--- src/rtl/onecounter_rr_scheduler_pkg.sv ---
// rtl/onecounter_rr_scheduler_pkg.sv - shared types and constants for the bit-1-counter engine scheduler
package onecounter_rr_scheduler_pkg;

  localparam int DATA_W             = 32;
  localparam int DEF_START_HOLD     = 4;
  localparam int DEF_TIMEOUT_CYCLES = 1024;

  typedef enum logic [1:0] {
    IDLE  = 2'd0,
    ISSUE = 2'd1,
    WAIT  = 2'd2,
    RESP  = 2'd3
  } state_e;

endpackage

--- src/rtl/onecounter_rr_scheduler_rr_arbiter.sv ---
// rtl/onecounter_rr_scheduler_rr_arbiter.sv - combinational round-robin pick starting at a rotating pointer
module onecounter_rr_scheduler_rr_arbiter #(
  parameter int NUM_REQ = 4,
  parameter int ID_W    = 2
) (
  input  logic [NUM_REQ-1:0] i_req,
  input  logic [ID_W-1:0]    i_ptr,
  output logic [NUM_REQ-1:0] o_gnt,
  output logic [ID_W-1:0]    o_idx,
  output logic               o_valid
);

  logic [ID_W-1:0] cand;

  // Scan from the farthest slot back to the pointer so the slot nearest the pointer wins last.
  always_comb begin
    o_gnt   = '0;
    o_idx   = '0;
    o_valid = 1'b0;
    cand    = '0;
    for (int k = NUM_REQ - 1; k >= 0; k--) begin
      cand = ID_W'((int'(i_ptr) + k) % NUM_REQ);
      if (i_req[cand]) begin
        o_valid = 1'b1;
        o_idx   = cand;
      end
    end
    if (o_valid) begin
      o_gnt[o_idx] = 1'b1;
    end
  end

endmodule

--- src/rtl/onecounter_rr_scheduler.sv ---
// rtl/onecounter_rr_scheduler.sv - shares one bit-1-counter engine among requesters; optional watchdog via ONECOUNTER_SCHED_TIMEOUT_EN
module onecounter_rr_scheduler
  import onecounter_rr_scheduler_pkg::*;
#(
  parameter int NUM_REQ        = 4,
  parameter int ID_W           = 2,
  parameter int START_HOLD     = DEF_START_HOLD,
  parameter int TIMEOUT_CYCLES = DEF_TIMEOUT_CYCLES
) (
  input  logic                      i_clk,
  input  logic                      i_rst,
  input  logic [NUM_REQ-1:0]        i_req,
  input  logic [NUM_REQ*DATA_W-1:0] i_data,
  output logic [NUM_REQ-1:0]        o_gnt,
  output logic                      o_ack,
  output logic [ID_W-1:0]           o_ackId,
  output logic [DATA_W-1:0]         o_result,
  output logic                      o_err,
  output logic                      o_busy,
  output logic                      o_engStart,
  output logic [DATA_W-1:0]         o_engData,
  input  logic                      i_engDone,
  input  logic [DATA_W-1:0]         i_engResult
);

  localparam int HOLD_W = $clog2(START_HOLD);

  if (ID_W != $clog2(NUM_REQ) || START_HOLD < 4 || TIMEOUT_CYCLES < 1) begin : g_param_check
    $error("onecounter_rr_scheduler: inconsistent parameters");
  end

  state_e              state_q, state_d;
  logic [NUM_REQ-1:0]  gnt_q, gnt_d;
  logic [ID_W-1:0]     gnt_idx_q, gnt_idx_d;
  logic [ID_W-1:0]     rr_ptr_q, rr_ptr_d;
  logic [ID_W-1:0]     ack_id_q, ack_id_d;
  logic [DATA_W-1:0]   eng_data_q, eng_data_d;
  logic [DATA_W-1:0]   result_q, result_d;
  logic [HOLD_W-1:0]   hold_cnt_q, hold_cnt_d;
  logic                done_q, done_d;
  logic                ack_q, ack_d;

  logic [NUM_REQ-1:0]  arb_gnt;
  logic [ID_W-1:0]     arb_idx;
  logic                arb_valid;
  logic [ID_W-1:0]     next_ptr;

`ifdef ONECOUNTER_SCHED_TIMEOUT_EN
  logic [31:0]         to_cnt_q, to_cnt_d;
  logic                err_q, err_d;
`endif

  onecounter_rr_scheduler_rr_arbiter #(
    .NUM_REQ (NUM_REQ),
    .ID_W    (ID_W)
  ) u_arb (
    .i_req   (i_req),
    .i_ptr   (rr_ptr_q),
    .o_gnt   (arb_gnt),
    .o_idx   (arb_idx),
    .o_valid (arb_valid)
  );

  // Pointer moves just past the requester that was served so the others get the next turn.
  assign next_ptr = (gnt_idx_q == ID_W'(NUM_REQ - 1)) ? '0 : gnt_idx_q + 1'b1;

  // Next-state and datapath: arbitrate, hold start, catch the done edge, wait for the engine to go idle.
  always_comb begin
    state_d    = state_q;
    gnt_d      = gnt_q;
    gnt_idx_d  = gnt_idx_q;
    rr_ptr_d   = rr_ptr_q;
    ack_id_d   = ack_id_q;
    eng_data_d = eng_data_q;
    result_d   = result_q;
    hold_cnt_d = hold_cnt_q;
    done_d     = i_engDone;
    ack_d      = 1'b0;
`ifdef ONECOUNTER_SCHED_TIMEOUT_EN
    to_cnt_d   = to_cnt_q;
    err_d      = 1'b0;
`endif
    case (state_q)
      IDLE: begin
        if (arb_valid) begin
          gnt_d      = arb_gnt;
          gnt_idx_d  = arb_idx;
          eng_data_d = i_data[DATA_W*int'(arb_idx) +: DATA_W];
          hold_cnt_d = '0;
          state_d    = ISSUE;
        end
      end
      ISSUE: begin
        if (hold_cnt_q == HOLD_W'(START_HOLD - 1)) begin
          state_d = WAIT;
`ifdef ONECOUNTER_SCHED_TIMEOUT_EN
          to_cnt_d = '0;
`endif
        end else begin
          hold_cnt_d = hold_cnt_q + 1'b1;
        end
      end
      WAIT: begin
        if (i_engDone && !done_q) begin
          result_d = i_engResult;
          ack_id_d = gnt_idx_q;
          ack_d    = 1'b1;
          state_d  = RESP;
        end
`ifdef ONECOUNTER_SCHED_TIMEOUT_EN
        else if (to_cnt_q == 32'(TIMEOUT_CYCLES - 1)) begin
          result_d = '0;
          ack_id_d = gnt_idx_q;
          ack_d    = 1'b1;
          err_d    = 1'b1;
          gnt_d    = '0;
          rr_ptr_d = next_ptr;
          state_d  = IDLE;
        end else begin
          to_cnt_d = to_cnt_q + 32'd1;
        end
`endif
      end
      RESP: begin
        if (!i_engDone) begin
          gnt_d    = '0;
          rr_ptr_d = next_ptr;
          state_d  = IDLE;
        end
      end
      default: state_d = IDLE;
    endcase
  end

  // State and datapath registers; reset abandons any service in flight.
  always_ff @(posedge i_clk or posedge i_rst) begin
    if (i_rst) begin
      state_q    <= IDLE;
      gnt_q      <= '0;
      gnt_idx_q  <= '0;
      rr_ptr_q   <= '0;
      ack_id_q   <= '0;
      eng_data_q <= '0;
      result_q   <= '0;
      hold_cnt_q <= '0;
      done_q     <= 1'b0;
      ack_q      <= 1'b0;
`ifdef ONECOUNTER_SCHED_TIMEOUT_EN
      to_cnt_q   <= '0;
      err_q      <= 1'b0;
`endif
    end else begin
      state_q    <= state_d;
      gnt_q      <= gnt_d;
      gnt_idx_q  <= gnt_idx_d;
      rr_ptr_q   <= rr_ptr_d;
      ack_id_q   <= ack_id_d;
      eng_data_q <= eng_data_d;
      result_q   <= result_d;
      hold_cnt_q <= hold_cnt_d;
      done_q     <= done_d;
      ack_q      <= ack_d;
`ifdef ONECOUNTER_SCHED_TIMEOUT_EN
      to_cnt_q   <= to_cnt_d;
      err_q      <= err_d;
`endif
    end
  end

  assign o_gnt      = gnt_q;
  assign o_ack      = ack_q;
  assign o_ackId    = ack_id_q;
  assign o_result   = result_q;
  assign o_busy     = (state_q != IDLE);
  assign o_engStart = (state_q == ISSUE);
  assign o_engData  = eng_data_q;
`ifdef ONECOUNTER_SCHED_TIMEOUT_EN
  assign o_err      = err_q;
`else
  assign o_err      = 1'b0;
`endif

endmodule

--- config.mk ---
export PLATFORM = asap7
export DESIGN_NAME = onecounter_rr_scheduler
export DESIGN_NICKNAME = d
export VERILOG_FILES = /design/src/rtl/onecounter_rr_scheduler_pkg.sv /design/src/rtl/onecounter_rr_scheduler_rr_arbiter.sv /design/src/rtl/onecounter_rr_scheduler.sv
export SDC_FILE = /design/constraint.sdc
export NUM_CORES = 1
export LEC_CHECK = 0
export ABC_AREA = 1
export ABC_CLOCK_PERIOD_IN_PS = 426
export BUFFER_PORTS_ARGS = -buffer_cell BUFx2_ASAP7_75t_R
export CORE_MARGIN = 0.5
export CORE_UTILIZATION = 50
export CORNER = TC
export CTS_CLUSTER_SIZE = 25
export DETAILED_ROUTE_END_ITERATION = 8
export GPL_TIMING_DRIVEN = 0
export PLACE_DENSITY = 0.91
export SYNTH_ARGS = -nofsm -noshare
export SYNTH_HDL_FRONTEND = slang
export SYNTH_SLANG_ARGS = --single-unit
--- constraint.sdc ---
# times in ps, capacitances in fF
create_clock -name i_clk -period 426 [get_ports i_clk]
set_input_delay 21.3 -clock i_clk [delete_from_list [all_inputs] [get_ports i_clk]]
set_output_delay 21.3 -clock i_clk [all_outputs]
set_load 10 [all_outputs]
# After elaboration in Yosys (flattened, before gate mapping)
# Cells that the tools add are included.
[totals]
input_bits = 167
ff_bits = 80
output_inout_bits = 74
[op_classes]
n_shift = 1
n_bitwise = 1
n_reduce_logical = 13
muxes = 32
add_sub_neg = 5
n_lt_le_gt_ge = 6
eq_ne = 10
[ops]
columns = ["op", "count"]
rows = [
  ["variable part select 128 x 8 -> 32 bit", 1],
  ["two-way mux 2 bit", 11],
  ["less-than comparator 2 x 3 -> 1 bit, second input constant", 5],
  ["two-way mux 1 bit", 11],
  ["binary-select mux 1 bit (select 2 bit)", 4],
  ["== test 2 bit, second input constant", 4],
  ["two-way mux 4 bit", 2],
  ["inequality test 2 bit, second input constant", 4],
  ["one-hot mux 2 bit (4 select lines)", 1],
  ["one-hot mux 4 bit (2 select lines)", 1],
  ["adder 2 x 1 -> 2 bit, second input constant", 3],
  ["AND reduction 2 bit", 3],
  ["AND reduction 3 bit", 2],
  ["nonzero test 2 bit", 3],
  ["adder 2 bit, second input constant", 2],
  ["one-hot mux 2 bit (2 select lines)", 1],
  ["AND reduction 4 bit", 1],
  ["demux 1 bit (select 2 bit)", 1],
  ["== test 2 x 1 -> 1 bit, second input constant", 1],
  [">= comparator 2 x 1 -> 1 bit, second input constant", 1],
  ["logical AND 1 bit", 2],
  ["zero test 2 bit", 1],
  ["inequality test 2 x 1 -> 1 bit, second input constant", 1],
  ["zero test 1 bit", 1],
  ["inverter 1 bit", 1],
]

# Longest topological paths before layout
[depth]
ltp_word = 13
ltp_mapped = 14
ltp_nobuf = 12

# Modules after synthesis
# A second synthesis with hierarchy kept.
[unflattened]
cells_unflattened = 626
hier_area_um2 = 79.038
[by_module_without_submodules]
columns = ["module", "area_per_inst_um2", "cells_per_inst", "seq_area_each_um2", "n_inst"]
rows = [
  ["onecounter_rr_scheduler", 73.381, 569, 30.326, 1],
  ["onecounter_rr_scheduler_rr_arbiter", 5.657, 57, 0.000, 1],
]

# Least setup slack after synthesis
# No wires, ideal clock.
[synth_timing]
path_kind = "flip-flop to flip-flop"
startpoint = "register rr_ptr_q[0]"
endpoint = "register eng_data_q[11] (netlist: o_engData[11])"
path_buffers = 2
stages_incl_launch_ff = 14
synth_period_minus_slack_ps = 354.7
arrival_ps = 328.1
setup_slack_ps = 71.3
required_time_ps = 399.4
cell_sequence = "DFFASRHQNx1 > NAND2x1 > INVx1 > NOR2x1 > INVx1 > AOI21x1 > OAI21x1 > NAND2x2 > BUFx4f > NAND2x2 > BUFx3 > AOI21x1 > AOI21x1 > AOI21x1"
[synth_via]
elab_chain_cells = 8
elab_cells_between_ends = 21
classes_between = "3 x add/sub; 1 x shift; 16 x mux; 1 x reduce/logical"
[synth_rtl]
columns = ["item", "line_no", "source"]
rows = [
  ["from (decl)", "onecounter_rr_scheduler.sv:35", "logic [ID_W-1:0] rr_ptr_q, rr_ptr_d;"],
  ["from (signal assigned)", "onecounter_rr_scheduler.sv:156", "rr_ptr_q <= rr_ptr_d;"],
  ["adder 2 bit", "onecounter_rr_scheduler_rr_arbiter.sv:22", "cand = ID_W'((int'(i_ptr) + k) % NUM_REQ);"],
  ["binary-select mux 1 bit (select 2 bit)", "onecounter_rr_scheduler_rr_arbiter.sv:23", "if (i_req[cand]) begin"],
  ["two-way mux 1 bit (implied by the code)", "onecounter_rr_scheduler_rr_arbiter.sv:23", ""],
  ["two-way mux 2 bit / two-way mux 1 bit (equally long branches) (4 in a row)", "onecounter_rr_scheduler_rr_arbiter.sv:23", ""],
  ["variable part select 128 x 8 -> 32 bit / AND reduction 2 bit (equally long branches)", "-", ""],
  ["to (signal assigned)", "onecounter_rr_scheduler.sv:158", "eng_data_q <= eng_data_d;"],
  ["to (decl)", "onecounter_rr_scheduler.sv:37", "logic [DATA_W-1:0] eng_data_q, eng_data_d;"],
]
# Parallel ways exist; a longest one is shown, timed or not. The select of a mux whose other input is x is not followed.
# A chain may end at the register's enable or synchronous reset.

# Final worst setup path
[layout_timing]
startpoint = "register rr_ptr_q[0]"
endpoint = "register eng_data_q[4] (netlist: o_engData[4])"
# The elaborated chain is that of the path after synthesis.

==> impl_metrics.env <==
export IMPL_gp_congestion=0.594
export IMPL_clk_latency_ps=67
export IMPL_drv_slew=0
export IMPL_rsz0062_at_grt="no"
export IMPL_nNetsFinal=1345
export IMPL_gr_total_overflow=0
export IMPL_ir_drop_mv=7.10
export IMPL_first_pass_iters=4
export IMPL_worst_r2r_endpoint="o_engData[4]"
export IMPL_clock_tree_root_cell="BUFx4"
export IMPL_netlist_instances=693
export IMPL_numCtsBuffers=9
export IMPL_busiest_layer="M2"
export IMPL_use_m2=0.313
export IMPL_cp_arrival_ps=459
export IMPL_totalNegativeSetupSlack_ps=0
export IMPL_num_vias=8264
export IMPL_synthTopCellsByCount="INVx1, OAI21x1, NAND2x1"
export IMPL_r2r_setup_slack_ps=18
export IMPL_wl_microns=2430
export IMPL_cts_tree="built"
export IMPL_synthesis_area_sq_um=86.2
export IMPL_initial_core_util=0.509
export IMPL_ys_seq_area_frac=0.352
export IMPL_final_antenna_net_count=0
export IMPL_reg2regPathDepth=16
export IMPL_place_ws_ps=40.4
export IMPL_syn_to_final_growth_pct=44.1
export IMPL_yosys_area_top_type="DFFASRHQNx1"
export IMPL_wl_m3_microns=1210
export IMPL_grtUsagem3=0.308
export IMPL_post_dp_cell_area_sq_um=111
export IMPL_synth_area_per_cell_sq_um=0.124
export IMPL_vias_per_cell=6.46
export IMPL_yosys_warnings=1
export IMPL_start_kind="flip-flop"
export IMPL_num_io_pins=241
export IMPL_rows=48
export IMPL_hold_violations=0
export IMPL_n_antenna_cell=0
export IMPL_worst_slack_ps=18.0
export IMPL_outcome="completed"
export IMPL_io_buffers=239
export IMPL_grt_pass1_vias=8016
export IMPL_cts_sinks=80
export IMPL_p_leak_nw=89.9
export IMPL_hpwl_microns=1700
export IMPL_min_path_cells=4
export IMPL_seqCellArea_sq_um=30.3
export IMPL_fin_crit_ps=408
export IMPL_finalCritPeriodShare=0.958
export IMPL_grtUsageTotal=0.147
export IMPL_synth_area_leaders="DFFASRHQNx1, OAI21x1, AOI21x1"
export IMPL_path_class="reg2reg"
export IMPL_m2_length_microns=738
export IMPL_fin_util=0.734
export IMPL_cp_required_ps=477
export IMPL_post_drt_wl_per_cell_microns=1.90
export IMPL_setup_viol=0
export IMPL_rr_startpoint="rr_ptr_q[0]"
export IMPL_die_x_microns=14.1
export IMPL_design_area_sq_um=124
export IMPL_stdcell_count=1279
export IMPL_synthMostInstantiatedCell="INVx1"
export IMPL_slew_headroom=0.586
export IMPL_n_fill_cell=770
export IMPL_drv_cap=0
export IMPL_min_from="i_engResult[15]"
export IMPL_async_flop_share=1.00
export IMPL_post_place_cells=1109
export IMPL_die_height_microns=14.1
export IMPL_synth_cell_types=30
export IMPL_synth_top_cell_area_share=0.352
export IMPL_ctsResizeCount=0
export IMPL_drive_gt1_frac=0.419
export IMPL_fin_skew_ps=4.83
export IMPL_wl_m4_microns=379
export IMPL_worstMarginPinSlew_ps=132
export IMPL_drtIter0Drc=212
export IMPL_die_area_sq_um=200
export IMPL_ys_flop_type="DFFASRHQNx1"
export IMPL_clk_pin_slew_ps=31
export IMPL_power_density_mw_per_mm2=21200
export IMPL_min_to="o_result[15]"
export IMPL_fp_coreArea_sq_um=169
export IMPL_clockBufferDepth=2
export IMPL_cp_max_fo=10
export IMPL_multi_input_area_sq_um=46.0
export IMPL_worst_setup_path_end_kind="flip-flop"
export IMPL_synth_seq_cells=80
export IMPL_grt_max_degree=30
export IMPL_htreeDepth=3
export IMPL_fmax_mhz=2450
export IMPL_min_path_type="in2reg"
export IMPL_use_m4=0.0553
export IMPL_drc_errors=0
export IMPL_grt_pass1_wl_microns=3720
[layout by cell type, fill, tap and decap left out, drive strengths merged]
cell       instances
AO21              46
OAI21             91
TIELO              1
TIEHI             80
OR3               11
AND3              44
NAND3              5
NOR2              59
OA21              11
BUF              454
NOR3               1
INV              112
XOR2               3
AOI21             77
DFFASRHQN         80
NAND2             88
AO32               4
XNOR2              1
CKINVDC            4
AND2              11
[power breakdown]
| group | internal [W] | leakage (nW) | switching, W | total [W] |
|---|---|---|---|---|
| Sequential | 0.000363 | 13.6 | 0.0000501 | 0.000413 |
| Combinational | 0.000749 | 74.3 | 0.00133 | 0.00208 |
| Clock | 0.0000493 | 1.98 | 0.0000951 | 0.000144 |
[critical path: stages (launching register included)]
cell	delay (ps)
DFFASRHQNx1	60
BUFx3	28
INVx3	19
NAND2x1	20
AOI21x1	23
NOR2x1	19
OAI21x1	34
NAND2x2	17
INVx2	20
BUFx12f	24
BUFx4f	30
OAI21x1	14
AOI21x1	15
BUFx2	22
NAND2x1	9
NAND2x1	12
BUFx2	20
[per-stage QoR]
stage / hold slack, ps / total power [W]
floorplan: 10.9 / 0.00200
global placement: 30.5 / 0.00227
detailed placement: 31.1 / 0.00229
CTS: 0.0168 / 0.00261
global route: -0.482 / 0.00272
finish: 2.59 / 0.00264
[kinds of logic (layout without fill, tap and decap cells)]
| kind of cell | Yosys count | count (layout) | synth area share |
|---|---|---|---|
| xor+xnor | 4 | 4 | 0.00778 |
| compound gates | 229 | 229 | 0.292 |
| flops | 80 | 80 | 0.352 |
| simple gates | 219 | 219 | 0.233 |
| buf+inv | 159 | 570 | 0.114 |
| other cells | 2 | 81 | 0.00101 |
[worst max-delay path by stage]
| stage | startpoint | to | slack [ps] | cells after the start |
|---|---|---|---|---|
| after floorplan | rr_ptr_q[0] | o_engData[11] | 71 | 13 |
| after global placement | rr_ptr_q[0] | o_engData[7] | 48 | 13 |
| after detailed placement | rr_ptr_q[0] | o_engData[23] | 40 | 13 |
| after CTS | rr_ptr_q[0] | o_engData[13] | 4 | 15 |
| after global routing | rr_ptr_q[0] | o_engData[4] | 2 | 16 |
| final | rr_ptr_q[0] | o_engData[4] | 18 | 16 |
[per-layer routing]
| metal | vias up | part of all wire |
|---|---|---|
| M6 | 0 | 0.00082 |
| M5 | 4 | 0.041 |
| M2 | 4245 | 0.30 |
| M1 | 3104 | - |
| M7 | - | 0 |
| M4 | 131 | 0.16 |
| M3 | 780 | 0.50 |
[sequential cells by signal (all words and copies together), names as in the netlist]
register	cells
gnt_idx_q	2
done_q	1
o_result	32
o_gnt	4
rr_ptr_q	2
hold_cnt_q	2
o_engData	32
state_q	2
o_ackId	2
o_ack	1
[repair_timing]
item                                    in CTS  in global routing
hold buffers                               144                 10
setup buffers                                0                  1
endpoints found under the hold margin       88                 10
endpoints found under the setup margin       0                 26
[final cells by class]
cell class	instances	area share
Buffer	49	0.0396
Clock buffer	9	0.00739
Clock inverter	7	0.0127
Inverter	109	0.0389
Multi-Input combinational cell	452	0.370
Sequential cell	80	0.244
Tap cell	96	0.0225
Tie cell	81	0.0285
Timing Repair Buffer	396	0.236
Power figures use the tool's default switching activity.
